==> src/rtl/note_lane_dropper.sv <==
// One falling note in one rhythm lane: delay, fall, judge keypress.
// Define NOTE_REPEAT_EN to respawn the note REPEAT_GAP frames after DONE.
module note_lane_dropper #(
  parameter logic [7:0]  LANE_KEY    = 8'h52,
  parameter logic [7:0]  START_KEY   = 8'h2C,
  parameter logic [7:0]  CLEAR_KEY   = 8'h01,
  parameter logic [9:0]  X_POS       = 10'd440,
  parameter logic [9:0]  Y_START     = 10'd100,
  parameter logic [9:0]  Y_MAX       = 10'd400,
  parameter logic [9:0]  NOTE_H      = 10'd40,
  parameter logic [3:0]  SPEED       = 4'd1,
  parameter logic [11:0] START_DELAY = 12'd2680,
  parameter logic [9:0]  HIT_LO      = 10'd340,
  parameter logic [9:0]  PERFECT_Y   = 10'd380,
  parameter logic [9:0]  PERFECT_TOL = 10'd4,
  parameter logic [11:0] REPEAT_GAP  = 12'd120
) (
  input  logic       frame_clk,
  input  logic       Reset,
  input  logic [7:0] keycode,
  input  logic [7:0] keycode_second,
  output logic [9:0] dropX,
  output logic [9:0] dropY,
  output logic       visible,
  output logic       hit,
  output logic       perfect,
  output logic       miss,
  output logic       score_pulse
);

`ifdef NOTE_REPEAT_EN
  localparam bit REP_EN = 1'b1;
`else
  localparam bit REP_EN = 1'b0;
`endif

  // Zero-length delays and gaps behave as a single frame
  localparam logic [11:0] WAIT_LAST =
    (START_DELAY == 12'd0) ? 12'd0 : START_DELAY - 12'd1;
  localparam logic [11:0] GAP_LAST =
    (REPEAT_GAP == 12'd0) ? 12'd0 : REPEAT_GAP - 12'd1;

  localparam logic [10:0] LIM    = {1'b0, Y_MAX};
  localparam logic [10:0] Y_LIM  = {1'b0, Y_MAX} - {1'b0, NOTE_H};
  localparam logic [10:0] LO     = {1'b0, HIT_LO};
  localparam logic [10:0] PY     = {1'b0, PERFECT_Y};
  localparam logic [10:0] TOL    = {1'b0, PERFECT_TOL};

  typedef enum logic [1:0] {
    IDLE, WAIT, FALL, DONE
  } state_t;

  state_t      state;
  logic [11:0] counter;
  logic        key_prev;
  logic        pressed;
  logic        press_edge;
  logic [10:0] bottom;
  logic [10:0] y_sum;
  logic [9:0]  y_next;
  logic [10:0] dev;
  logic        is_perfect;

  assign dropX      = X_POS;
  assign pressed    = (keycode == LANE_KEY) |
                      (keycode_second == LANE_KEY);
  assign press_edge = pressed & ~key_prev;
  assign bottom     = {1'b0, dropY} + {1'b0, NOTE_H};
  assign y_sum      = {1'b0, dropY} + {7'd0, SPEED};
  assign y_next     = (y_sum > Y_LIM) ? Y_LIM[9:0] : y_sum[9:0];
  assign dev        = (bottom >= PY) ? bottom - PY : PY - bottom;
  assign is_perfect = (dev <= TOL);

  always_ff @(posedge frame_clk) begin
    if (Reset) begin
      state       <= IDLE;
      counter     <= 12'd0;
      dropY       <= Y_START;
      visible     <= 1'b0;
      hit         <= 1'b0;
      perfect     <= 1'b0;
      miss        <= 1'b0;
      score_pulse <= 1'b0;
      key_prev    <= 1'b0;
    end else begin
      key_prev    <= pressed;
      score_pulse <= 1'b0;
      case (state)
        IDLE: begin
          if (keycode == START_KEY) begin
            counter <= 12'd0;
            state   <= WAIT;
          end
        end
        WAIT: begin
          if (counter == WAIT_LAST) begin
            counter <= 12'd0;
            dropY   <= Y_START;
            visible <= 1'b1;
            state   <= FALL;
          end else begin
            counter <= counter + 12'd1;
          end
        end
        FALL: begin
          counter <= 12'd0;
          if (bottom >= LIM) begin
            miss    <= 1'b1;
            visible <= 1'b0;
            state   <= DONE;
          end else if (press_edge && bottom >= LO) begin
            hit         <= 1'b1;
            perfect     <= is_perfect;
            score_pulse <= 1'b1;
            visible     <= 1'b0;
            state       <= DONE;
          end else begin
            visible <= 1'b1;
            dropY   <= y_next;
          end
        end
        DONE: begin
          if (keycode == CLEAR_KEY) begin
            counter <= 12'd0;
            dropY   <= Y_START;
            visible <= 1'b0;
            hit     <= 1'b0;
            perfect <= 1'b0;
            miss    <= 1'b0;
            state   <= IDLE;
          end else if (REP_EN && counter == GAP_LAST) begin
            counter <= 12'd0;
            dropY   <= Y_START;
            visible <= 1'b1;
            hit     <= 1'b0;
            perfect <= 1'b0;
            miss    <= 1'b0;
            state   <= FALL;
          end else if (REP_EN) begin
            counter <= counter + 12'd1;
          end
        end
        default: begin
          counter <= 12'd0;
          dropY   <= Y_START;
          visible <= 1'b0;
          hit     <= 1'b0;
          perfect <= 1'b0;
          miss    <= 1'b0;
          state   <= IDLE;
        end
      endcase
    end
  end

endmodule

==> config.mk <==
export PLATFORM = ihp-sg13g2
export DESIGN_NAME = note_lane_dropper
export DESIGN_NICKNAME = d
export VERILOG_FILES = /design/src/rtl/note_lane_dropper.sv
export SDC_FILE = /design/constraint.sdc
export NUM_CORES = 1
export LEC_CHECK = 0
export ABC_AREA = 1
export BUFFER_PORTS_ARGS = -buffer_cell sg13g2_buf_2
export CAP_MARGIN = 40
export CORE_MARGIN = 24
export CORE_UTILIZATION = 55
export DETAILED_ROUTE_END_ITERATION = 8
export GPL_ROUTABILITY_DRIVEN = 0
export PLACE_DENSITY = 0.8
export SLEW_MARGIN = 20
export SYNTH_ARGS = -nofsm -noshare
export SYNTH_HDL_FRONTEND = slang
export SYNTH_SLANG_ARGS = --single-unit
==> constraint.sdc <==
create_clock -name frame_clk -period 3.1 [get_ports frame_clk]
set_input_delay 0.31 -clock frame_clk [delete_from_list [all_inputs] [get_ports frame_clk]]
set_output_delay 0.31 -clock frame_clk [all_outputs]
set_load 0.01 [all_outputs]
==> key figures, run 1 <==
GRT
  – Grt total ovfl: 0
  – Vias in the first global route: 2033
  – Pin count of the biggest net entering global routing: 9
  – Antenna violations before repair: 0
  – Global-route wire length before repair: ~12 mm
  – Total GRT Usage: 5.93%

Die
  – I/O Pins: 43
  – TAP cells: 0
  – Die area: about 17000 sq um
  – DIE WIDTH: 130 um
  – Site Rows: 21
  – Die Y: around 130 um
  – Core footprint: about 6500 sq um
  – Initial core utilization: roughly 57%

Setup path
  – Crit-path most repeated cell: nand2_2
  – CP endpoint kind: flip-flop
  – Buf/Inv on CP: 3
  – Critical Path RT: around 3.2 ns
  – CP Launch Type: flip-flop
  – RR Startpoint: dropY[5]$_SDFFE_PP1P_
  – Critical Path Slowest Stage Cell: nand4_1
  – Largest stage delay on the critical path: around 0.38 ns
  – Delay-heaviest family, CP: simple AND/OR/NAND/NOR gates
  – Critical path class: flip-flop to flip-flop
  – Critical path arrival: roughly 1.9 ns
  – CP cell instances: inv_16, nor2_2, nand2_2, inv_4, nand2_2, xnor2_1, nand2_2, nand2_2, nand4_1, inv_2, nand2b_1, a21oi_1
  – CP Max Fanout: 8
  – CP startpoint: dropY[5]$_SDFFE_PP1P_

Drt
  – Vias/cell: 5.15
  – WL Metal3: around 3.5 mm
  – Pre-antenna DRT Iters: 4
  – Final wirelength: approximately 7.1 mm
  – Routed len/inst: between 15 and 20 um
  – Initial detailed-routing violation count: between 100 and 150
  – Vias post-DR: slightly below 2k
  – Metal2 wire length: around 3.6 mm
  – WL Metal4: 85 um
  – # DRC: 0
  – Routed Antenna Nets: 0

Clocking
  – CTS tree: done
  – CTS resizes: 0
  – Post-CTS Hold Fix Bufs: 0
  – H-tree depth: 3
  – Num CTS Buffers: 9
  – CTS max path bufs: 2
  – Worst-Skew Late Latency: 0.22 ns
  – # Post-CTS Setup Buffers: 0
  – Clock slew at reported path FFs: 0.04 ns
  – CTS root buf: buf_4
  – CTS sink cnt: 29

Placed design
  – Port bufs: 31
  – Dpl ws: 1.32 ns
  – Placed Cells: 364
  – Placed Area: 4170 sq um
  – Hpwl dp: roughly 5.9 mm

Layout
  – Fin util: around 66%
  – # fillers: around 380
  – Nets: 393
  – Layout cell share with drive strength beyond 1: between 10% and 20%
  – Number of diodes: 0
  – Post-Layout Cell Count: about 380
  – Final instance area: between 4000 and 5000 sq um
  – Multi-input logic area: between 1500 and 2000 sq um
  – Layout overhead on the synthesized area: 15.9%
  – Register area: ~1400 sq um

STA
  – Tcrit/Tclk final: just under 60%
  – Final Skew: roughly 0.0057 ns
  – Setup Total Neg Slack: 0 ns
  – Slew Viols, Final: 0
  – Max-fanout violation count: 0
  – Worst slew margin: roughly 82%
  – Final WS setup: 1.28 ns
  – Fmax: roughly 0.55 GHz
  – Setup-failing EPs final: 0
  – Fin. Hold Viols: 0
  – RSZ-0062 raised after global routing: no
  – Worst slew pin tran: 0.455 ns
  – Minimum clock period: between 1.5 and 2 ns
  – Worst Hold Slack: about 0.24 ns

Synthesis
  – Leading area contributor after synthesis: dfrbpq_1
  – Unique cell type count in the Yosys netlist: 26
  – Ys flop type: dfrbpq_1
  – Post-synthesis sequential area ratio: a little under two fifths
  – Mean post-synth cell area: 12.2 sq um
  – Commonest cells post-synth: nand2_1, nor2_1, inv_1, dfrbpq_1, a21oi_1
  – Mapped cell area: 3730 sq um
  – Synthesis Warnings: 1
  – Post-Syn Instances: about 310
  – Synth Register Bits: 29
  – Most frequent cell after synthesis: nand2_1
  – Largest cells by area after synthesis: dfrbpq_1, nand2_1, nor2_1
  – Synth top area share: roughly two fifths

Pwr
  – Flop pwr share: 59.8%
  – Clock share of power: 21.8%
  – Int Pwr: about 700 uW
  – Power density cells: 213 nW/um^2
  – Sw power: roughly 220 uW
  – Power, Total: about 920 uW
  – P_leak: about 150 nW
  – Worst vdd ir: ~3.6 mV
  – Sw Share: approximately a quarter
  – Comb power frac: 18.5%

Worst hold path
  – Hold/Removal Path Class: input port to flip-flop
  – HP Start: Reset

Status
  – Status: completed

Run
  – MaxCap Viol Count: 0
## layout make-up
| class | count | area share, % |
|---|---|---|
| Multi-Input combinational cell | 218 | 43.6 |
| Sequential cell | 29 | 32.9 |
| Timing Repair Buffer | 35 | 7.18 |
| Tie cell | 40 | 6.72 |
| Inverter | 42 | 6.21 |
| Clock buffer | 9 | 3.02 |
| Clock inverter | 3 | 0.378 |
## sequential cells by signal (all words and copies together) (netlist names)
register	flops
counter	12
dropY	9
state	2
hit	1
key_prev	1
miss	1
perfect	1
score_pulse	1
visible	1
## final timing paths
check	endpoint	slack (ns)	depth (start not counted)
worst min register to register	hit$_SDFFE_PP0P_	0.30	2
worst min-delay path	counter[11]$_SDFFE_PP0P_	0.24	2
worst max register to register	dropY[4]$_SDFFE_PP0P_	1.28	12
worst max-delay path	dropY[4]$_SDFFE_PP0P_	1.28	12
## layer usage
layer | vias to the layer above | track usage, % | part of all wire, %
Metal4 | 0 | 0 | 1.2
Metal3 | 26 | 10.1 | 49
Metal1 | 1079 | - | -
Metal2 | 830 | 14.0 | 50
Metal5 | - | 0 | 0
## cell usage in the layout, fill, tap and decap left out, drive strengths merged
master and count:
nand2 73, nor2 47, inv 45, buf 44, tiehi 34, dfrbpq 29
a21oi 23, nand3 19, nor3 19, o21ai 11, nand2b 8, nor2b 7
tielo 6, xnor2 4, nand4 4, nand3b 1, a221oi 1, and3 1
## power by group through the flow
stage	sequential, mW	clock (mW)	combinational [mW]
after floorplan	0.554	0	0.122
after global placement	0.554	0	0.164
after detailed placement	0.554	0	0.167
after CTS	0.549	0.205	0.168
after global routing	0.551	0.223	0.193
final	0.549	0.200	0.170
## kinds of logic after synthesis
logic type,after synthesis,share of synthesized area [%]
and+or+nand+nor,179,40.3
buffers and inverters,57,11.0
AOI/OAI and AO/OA,35,8.66
DFF,29,38.1
xor gates and xnor gates,4,1.56
other,2,0.389
(Power assumes the default switching activity.)
==> inputs of run 2 (changes only) <==
--- a/config.mk
+++ b/config.mk
@@ -9,10 +9,10 @@
 export BUFFER_PORTS_ARGS = -buffer_cell sg13g2_buf_2
 export CAP_MARGIN = 40
 export CORE_MARGIN = 24
-export CORE_UTILIZATION = 55
+export CORE_UTILIZATION = 51
 export DETAILED_ROUTE_END_ITERATION = 8
 export GPL_ROUTABILITY_DRIVEN = 0
-export PLACE_DENSITY = 0.8
+export PLACE_DENSITY = 0.78
 export SLEW_MARGIN = 20
 export SYNTH_ARGS = -nofsm -noshare
 export SYNTH_HDL_FRONTEND = slang
==> constraint.sdc (replaced) <==
create_clock -name frame_clk -period 1.55 [get_ports frame_clk]
set_input_delay 0.155 -clock frame_clk [delete_from_list [all_inputs] [get_ports frame_clk]]
set_output_delay 0.155 -clock frame_clk [all_outputs]
set_load 0.01 [all_outputs]
==> key figures, run 2 (synthesis gave the netlist of run 1 again) <==
Status
  – Status: completed (unchanged)

Layout
  – Largest register FFs: 12 (unchanged)
  – Number of diodes: 0 (unchanged)
  – Nets: 421 (was 393)
  – Post-Layout Cell Count: 404 (was 376)
  – Layout overhead on the synthesized area: 21.7% (was 15.9%)
  – Largest Register: counter (unchanged)
  – Most frequent cells in the layout: nand2_1, nor2_1, inv_1, buf_2, tiehi (was nand2_1, nor2_1, inv_1, tiehi, buf_2)
  – Most common cell after layout, fill and taps aside: nand2_1 (unchanged)
  – Largest regs: counter: 12 flops, dropY: 9 flops, state: 2 flops (unchanged)
  – Final instance area: 4540 sq um (was 4320 sq um)
  – Layout cell share with drive strength beyond 1: 18.3% (was 17.6%)

Clocking
  – H-tree depth: 3 (unchanged)
  – Clock slew at reported path FFs: 0.04 ns (about the same)
  – Worst-Skew Late Latency: 0.22 ns (about the same)
  – CTS sink cnt: 29 (unchanged)
  – Num CTS Buffers: 9 (unchanged)
  – CTS tree: done (unchanged)
  – CTS root buf: buf_4 (unchanged)
  – CTS max path bufs: 2 (unchanged)

Drt
  – # DRC: 0 (unchanged)
  – Vias/cell: 5.19 (was 5.15)
  – Routed len/inst: 19.0 um (about the same)
  – Initial detailed-routing violation count: 138 (was 125)
  – Final wirelength: 7.68 mm (was 7.13 mm)
  – Pre-antenna DRT Iters: 4 (unchanged)
  – Routed Antenna Nets: 0 (unchanged)
  – Vias post-DR: 2098 (was 1935)

Pwr
  – P_leak: 156 nW (was 149 nW)
  – Worst vdd ir: 9.07 mV (was 3.58 mV)
  – Power density cells: 415 nW/um^2 (was 213 nW/um^2)

Run
  – MaxCap Viol Count: 0 (unchanged)

GRT
  – Total GRT Usage: 6.00% (was 5.93%)
  – Vias in the first global route: 2085 (was 2033)
  – Antenna violations before repair: 0 (unchanged)
  – Grt total ovfl: 0 (unchanged)
  – Pin count of the biggest net entering global routing: 9 (unchanged)
  – Global-route wire length before repair: 11.9 mm (was 11.7 mm)

Die
  – Initial core utilization: 55.0% (was 57.3%)
  – Die area: 17800 sq um (was 17000 sq um)
  – I/O Pins: 43 (unchanged)
  – Site Rows: 21 (unchanged)
  – TAP cells: 0 (unchanged)
  – Core footprint: 6780 sq um (was 6520 sq um)
  – DIE WIDTH: 134 um (was 130 um)
  – Die Y: 134 um (was 130 um)

STA
  – Worst slew margin: 88.3% (was 81.9%)
  – Minimum clock period: 1.50 ns (was 1.82 ns)
  – Worst slew pin tran: 0.294 ns (was 0.455 ns)
  – Tcrit/Tclk final: 96.8% (was 58.7%)
  – Fin. Hold Viols: 0 (unchanged)
  – Setup-failing EPs final: 0 (unchanged)
  – Fmax: 0.666 GHz (was 0.550 GHz)
  – Slew Viols, Final: 0 (unchanged)
  – Final Skew: 0.00539 ns (was 0.00568 ns)
  – Max-fanout violation count: 0 (unchanged)

Setup path
  – Critical Path RT: 1.65 ns (was 3.19 ns)
  – CP Max Fanout: 6 (was 8)
  – Critical path class: flip-flop to flip-flop (unchanged)
  – Worst Reg2Reg Path Length in Cells: 13 (was 12)
  – RR Startpoint: dropY[4]$_SDFFE_PP0P_ (was dropY[5]$_SDFFE_PP1P_)
  – CP Launch Type: flip-flop (unchanged)
  – Critical path arrival: 1.60 ns (was 1.91 ns)
  – CP startpoint: dropY[4]$_SDFFE_PP0P_ (was dropY[5]$_SDFFE_PP1P_)
  – CP endpoint kind: flip-flop (unchanged)

Placed design
  – Hpwl dp: 5.98 mm (was 5.90 mm)
  – Port bufs: 31 (unchanged)
  – Placed Cells: 377 (was 364)
  – Placed Area: 4270 sq um (was 4170 sq um)

Worst hold path
  – HP Start: Reset (unchanged)
  – Hold Path Depth: 2 (unchanged)
  – Hold/Removal Path Class: input port to flip-flop (unchanged)
run 2: layout make-up:
cell class | count | area (sq um)
multi-input cells | 218 | 1890
repair buffers | 63 | 521
fillers | 367 | 2240
inverters | 42 | 269
clock buffers | 9 | 131
flip-flops and latches | 29 | 1430
tie cells | 40 | 290
clock inverters | 3 | 16.3
run 2: final timing paths:
| path | slack, ns | to |
|---|---|---|
| min reg2reg | 0.30 | hit$_SDFFE_PP0P_ |
| max | 0.05 | dropY[3]$_SDFFE_PP0P_ |
| min | 0.09 | counter[11]$_SDFFE_PP0P_ |
| max reg2reg | 0.05 | dropY[3]$_SDFFE_PP0P_ |
run 2: repair_timing:
action                                  4_1_cts  5_1_grt
hold buffers                                  0        0
resized for setup                             0        7
setup buffers                                 0       15
endpoints found under the setup margin        0       14
run 2: critical path, stage by stage, from the launching register on:
cell and delay (ns):
dfrbpq_2 0.22, buf_1 0.08, buf_1 0.07, buf_1 0.08, a21oi_1 0.07, a21oi_1 0.08, nor2_1 0.10, nor3_1 0.08
nor2_2 0.09, nand4_1 0.15, buf_2 0.14, inv_2 0.07, nand2b_1 0.07, a21oi_1 0.06
run 2: where the power goes:
group          switching (mW)  internal (mW)  total, mW
Sequential             0.0250           1.07       1.10
Combinational           0.246          0.139      0.385
Clock                   0.185          0.217      0.403
Total                   0.456           1.43       1.88
run 2: metal layers:
metal / share of wire (%) / GRT usage, % / routed length, um
Metal5: 0.12 / 0 / 9
Metal4: 3.3 / 0.0260 / 256
Metal3: 50 / 10.9 / 3810
Metal2: 47 / 13.2 / 3610
run 2: through the flow:
step	TNS (ns)	util, %	setup WS (ns)	hold slack (ns)	power, mW
floorplan	0	-	0.131	0.278	1.35
global placement	0	62.9	0.0927	0.299	1.45
detailed placement	0	62.9	0.0438	0.297	1.46
CTS	0	65.1	0.0230	0.0786	1.87
global route	-0.549	66.9	-0.0792	0.0745	1.98
finish	0	66.9	0.0495	0.0896	1.88
==> inputs of run 3 (changes only) <==
--- a/config.mk
+++ b/config.mk
@@ -8,11 +8,12 @@
 export ABC_AREA = 1
 export BUFFER_PORTS_ARGS = -buffer_cell sg13g2_buf_2
 export CAP_MARGIN = 40
-export CORE_MARGIN = 24
+export CORE_MARGIN = 20
 export CORE_UTILIZATION = 51
 export DETAILED_ROUTE_END_ITERATION = 8
 export GPL_ROUTABILITY_DRIVEN = 0
 export PLACE_DENSITY = 0.78
+export SETUP_SLACK_MARGIN = 0.05
 export SLEW_MARGIN = 20
 export SYNTH_ARGS = -nofsm -noshare
 export SYNTH_HDL_FRONTEND = slang
==> key figures, run 3 (synthesis gave the netlist of run 1 again) <==
STA
  – Worst slew margin: 89.9% (was 88.3%)
  – Setup-failing EPs final: 0 (unchanged)
  – RSZ-0062 raised after global routing: yes
  – Setup Total Neg Slack: 0 ns (unchanged)
  – Final Skew: 0.00528 ns (was 0.00539 ns)
  – Minimum clock period: 1.48 ns (was 1.50 ns)
  – Worst slew pin tran: 0.254 ns (was 0.294 ns)
  – Fmax: 0.675 GHz (was 0.666 GHz)
  – Tcrit/Tclk final: 95.6% (was 96.8%)
  – Max-fanout violation count: 0 (unchanged)
  – Slew Viols, Final: 0 (unchanged)
  – Fin. Hold Viols: 0 (unchanged)

Pwr
  – Sw Share: 24.8% (was 24.2%)
  – P_leak: 150 nW (was 156 nW)
  – Worst vdd ir: 3.97 mV (was 9.07 mV)
  – Comb power frac: 21.5% (was 20.4%)
  – Flop pwr share: 57.5% (was 58.2%)
  – Power, Total: 1.91 mW (was 1.88 mW)
  – Clock share of power: 21.0% (was 21.4%)
  – Int Pwr: 1.44 mW (was 1.43 mW)
  – Power density cells: 410 nW/um^2 (was 415 nW/um^2)
  – Sw power: 473 uW (was 456 uW)

Setup path
  – Reg2reg setup slack: 0.07 ns (was 0.05 ns)
  – Critical Path RT: 1.65 ns (about the same)
  – RR Startpoint: dropY[2]$_SDFFE_PP1P_ (was dropY[4]$_SDFFE_PP0P_)
  – R2r endpoint: dropY[5]$_SDFFE_PP1P_ (was dropY[3]$_SDFFE_PP0P_)
  – Worst Reg2Reg Path Length in Cells: 13 (unchanged)
  – CP Depth: 13 (unchanged)
  – Largest stage delay on the critical path: 0.20 ns (was 0.22 ns)
  – Delay-heaviest family, CP: simple AND/OR/NAND/NOR gates (unchanged)
  – Crit-path most repeated cell: nand2_1
  – Buf/Inv on CP: 3 (was 5)
  – Worst Setup EP: dropY[5]$_SDFFE_PP1P_ (was dropY[3]$_SDFFE_PP0P_)
  – CP startpoint: dropY[2]$_SDFFE_PP1P_ (was dropY[4]$_SDFFE_PP0P_)
  – CP endpoint kind: flip-flop (unchanged)
  – Critical path arrival: 1.58 ns (was 1.60 ns)
  – Critical path class: flip-flop to flip-flop (unchanged)
  – CP Launch Type: flip-flop (unchanged)
  – CP cell instances: nor2b_2, buf_1, nand2_1, nand2_1, nand3_1, nor2_1, nor2_2, nand2_2, nand4_1, buf_2, buf_1, o21ai_1, nand2_1 (was buf_1, buf_1, buf_1, a21oi_1, a21oi_1, nor2_1, nor3_1, nor2_2, nand4_1, buf_2, inv_2, nand2b_1, a21oi_1)
  – Critical Path Slowest Stage Cell: dfrbpq_1 (was dfrbpq_2)
  – CP Max Fanout: 8 (was 6)

Clocking
  – CTS sink cnt: 29 (unchanged)
  – Worst-Skew Late Latency: 0.22 ns (about the same)
  – Clock slew at reported path FFs: 0.04 ns (about the same)
  – H-tree depth: 3 (unchanged)
  – Num CTS Buffers: 9 (unchanged)
  – Post-CTS Hold Fix Bufs: 0 (unchanged)
  – CTS max path bufs: 2 (unchanged)
  – CTS tree: done (unchanged)
  – CTS root buf: buf_4 (unchanged)

GRT
  – Antenna violations before repair: 0 (unchanged)
  – Pin count of the biggest net entering global routing: 9 (unchanged)
  – Vias in the first global route: 2145 (was 2085)
  – Grt total ovfl: 0 (unchanged)
  – Global-route wire length before repair: 12.4 mm (was 11.9 mm)
  – Total GRT Usage: 6.94% (was 6.00%)

Drt
  – WL Metal4: 305 um (was 256 um)
  – Vias post-DR: 2124 (was 2098)
  – Initial detailed-routing violation count: 91 (was 138)
  – Vias/cell: 5.17 (was 5.19)
  – WL Metal3: 3.57 mm (was 3.81 mm)
  – Routed len/inst: 18.9 um (was 19.0 um)
  – Metal2 wire length: 3.88 mm (was 3.61 mm)
  – Final wirelength: 7.76 mm (was 7.68 mm)
  – Routed Antenna Nets: 0 (unchanged)
  – Pre-antenna DRT Iters: 4 (unchanged)
  – # DRC: 0 (unchanged)

Status
  – Status: completed (unchanged)

Layout
  – Largest Register: counter (unchanged)
  – Layout cell share with drive strength beyond 1: 21.9% (was 18.3%)
  – Number of diodes: 0 (unchanged)
  – # fillers: 350 (was 367)
  – Most common cell after layout, fill and taps aside: nand2_1 (unchanged)
  – Layout overhead on the synthesized area: 25.0% (was 21.7%)
  – Fin util: 69.1% (was 66.9%)
  – Largest register FFs: 12 (unchanged)
  – Nets: 428 (was 421)
  – Largest regs: counter: 12 flops, dropY: 9 flops, state: 2 flops (unchanged)
  – Most frequent cells in the layout: nand2_1, inv_1, nor2_1, buf_1 (was nand2_1, nor2_1, inv_1, buf_2, tiehi)
  – Post-Layout Cell Count: 411 (was 404)

Die
  – Core footprint: 6740 sq um (was 6780 sq um)
  – Initial core utilization: 55.3% (was 55.0%)
  – DIE WIDTH: 126 um (was 134 um)
  – Die Y: 126 um (was 134 um)
  – I/O Pins: 43 (unchanged)
  – TAP cells: 0 (unchanged)
  – Die area: 15800 sq um (was 17800 sq um)
  – Site Rows: 21 (unchanged)

Placed design
  – Port bufs: 31 (unchanged)
  – Hpwl dp: 6.00 mm (was 5.98 mm)
  – Placed Cells: 374 (was 377)

Run
  – MaxCap Viol Count: 0 (unchanged)

Worst hold path
  – Hold/Removal Path Class: input port to flip-flop (unchanged)
[run 3: through the flow]
stage	hold slack (ns)	setup WS [ns]	cell area [sq um]
6_report	0.0860	0.0680	4660
5_1_grt	0.0697	-0.0374	4660
4_1_cts	0.0753	0.0705	4400
3_5_place_dp	0.298	0.0163	4250
3_3_place_gp	0.299	0.0916	4250
2_1_floorplan	0.278	0.131	4010
[run 3: worst reg2reg max path, stage delays in order (launching register included)]
cell and delay [ns]:
dfrbpq_1 0.20, nor2b_2 0.16, buf_1 0.10, nand2_1 0.08, nand2_1 0.06, nand3_1 0.07
nor2_1 0.09, nor2_2 0.05, nand2_2 0.05, nand4_1 0.09, buf_2 0.15, buf_1 0.09
o21ai_1 0.10, nand2_1 0.06
[run 3: repair_timing]
action                                  in CTS  in global routing
endpoints found under the setup margin       7                 15
setup buffers                                0                 25
resized for setup                            2                 21
pin swaps                                    0                 14
[run 3: area by class of cell]
cell class,instances,area (sq um),area share [%]
Inverter,42,274,5.88
Tie cell,40,290,6.23
Multi-Input combinational cell,218,1950,41.8
Clock buffer,9,131,2.80
Sequential cell,29,1430,30.7
Timing Repair Buffer,70,570,12.2
Clock inverter,3,16.3,0.350
[run 3: worst min path at each step]
stage / startpoint / end / slack (ns) / cells past startpoint
4_1_cts: Reset / counter[10]$_SDFFE_PP0P_ / 0.08 / 2
6_report: Reset / counter[10]$_SDFFE_PP0P_ / 0.09 / 2
3_3_place_gp: counter[2]$_SDFFE_PP0P_ / counter[2]$_SDFFE_PP0P_ / 0.30 / 2
5_1_grt: Reset / counter[10]$_SDFFE_PP0P_ / 0.07 / 2
2_1_floorplan: counter[4]$_SDFFE_PP0P_ / counter[4]$_SDFFE_PP0P_ / 0.28 / 2
3_5_place_dp: counter[4]$_SDFFE_PP0P_ / counter[4]$_SDFFE_PP0P_ / 0.30 / 2
[run 3: per-layer routing]
metal	vias up	GRT usage [%]	share of wire (%)
Metal1	1148	-	-
Metal2	913	16.7	50
Metal3	63	11.7	46
Metal4	0	0	3.9
Metal5	-	0	0
[run 3: power groups by stage]
stage | Combinational [mW] | Clock, mW | Sequential, mW
6_report | 0.410 | 0.402 | 1.10
5_1_grt | 0.460 | 0.443 | 1.10
4_1_cts | 0.357 | 0.412 | 1.09
3_5_place_dp | 0.355 | 0 | 1.10
3_3_place_gp | 0.344 | 0 | 1.10
2_1_floorplan | 0.244 | 0 | 1.11
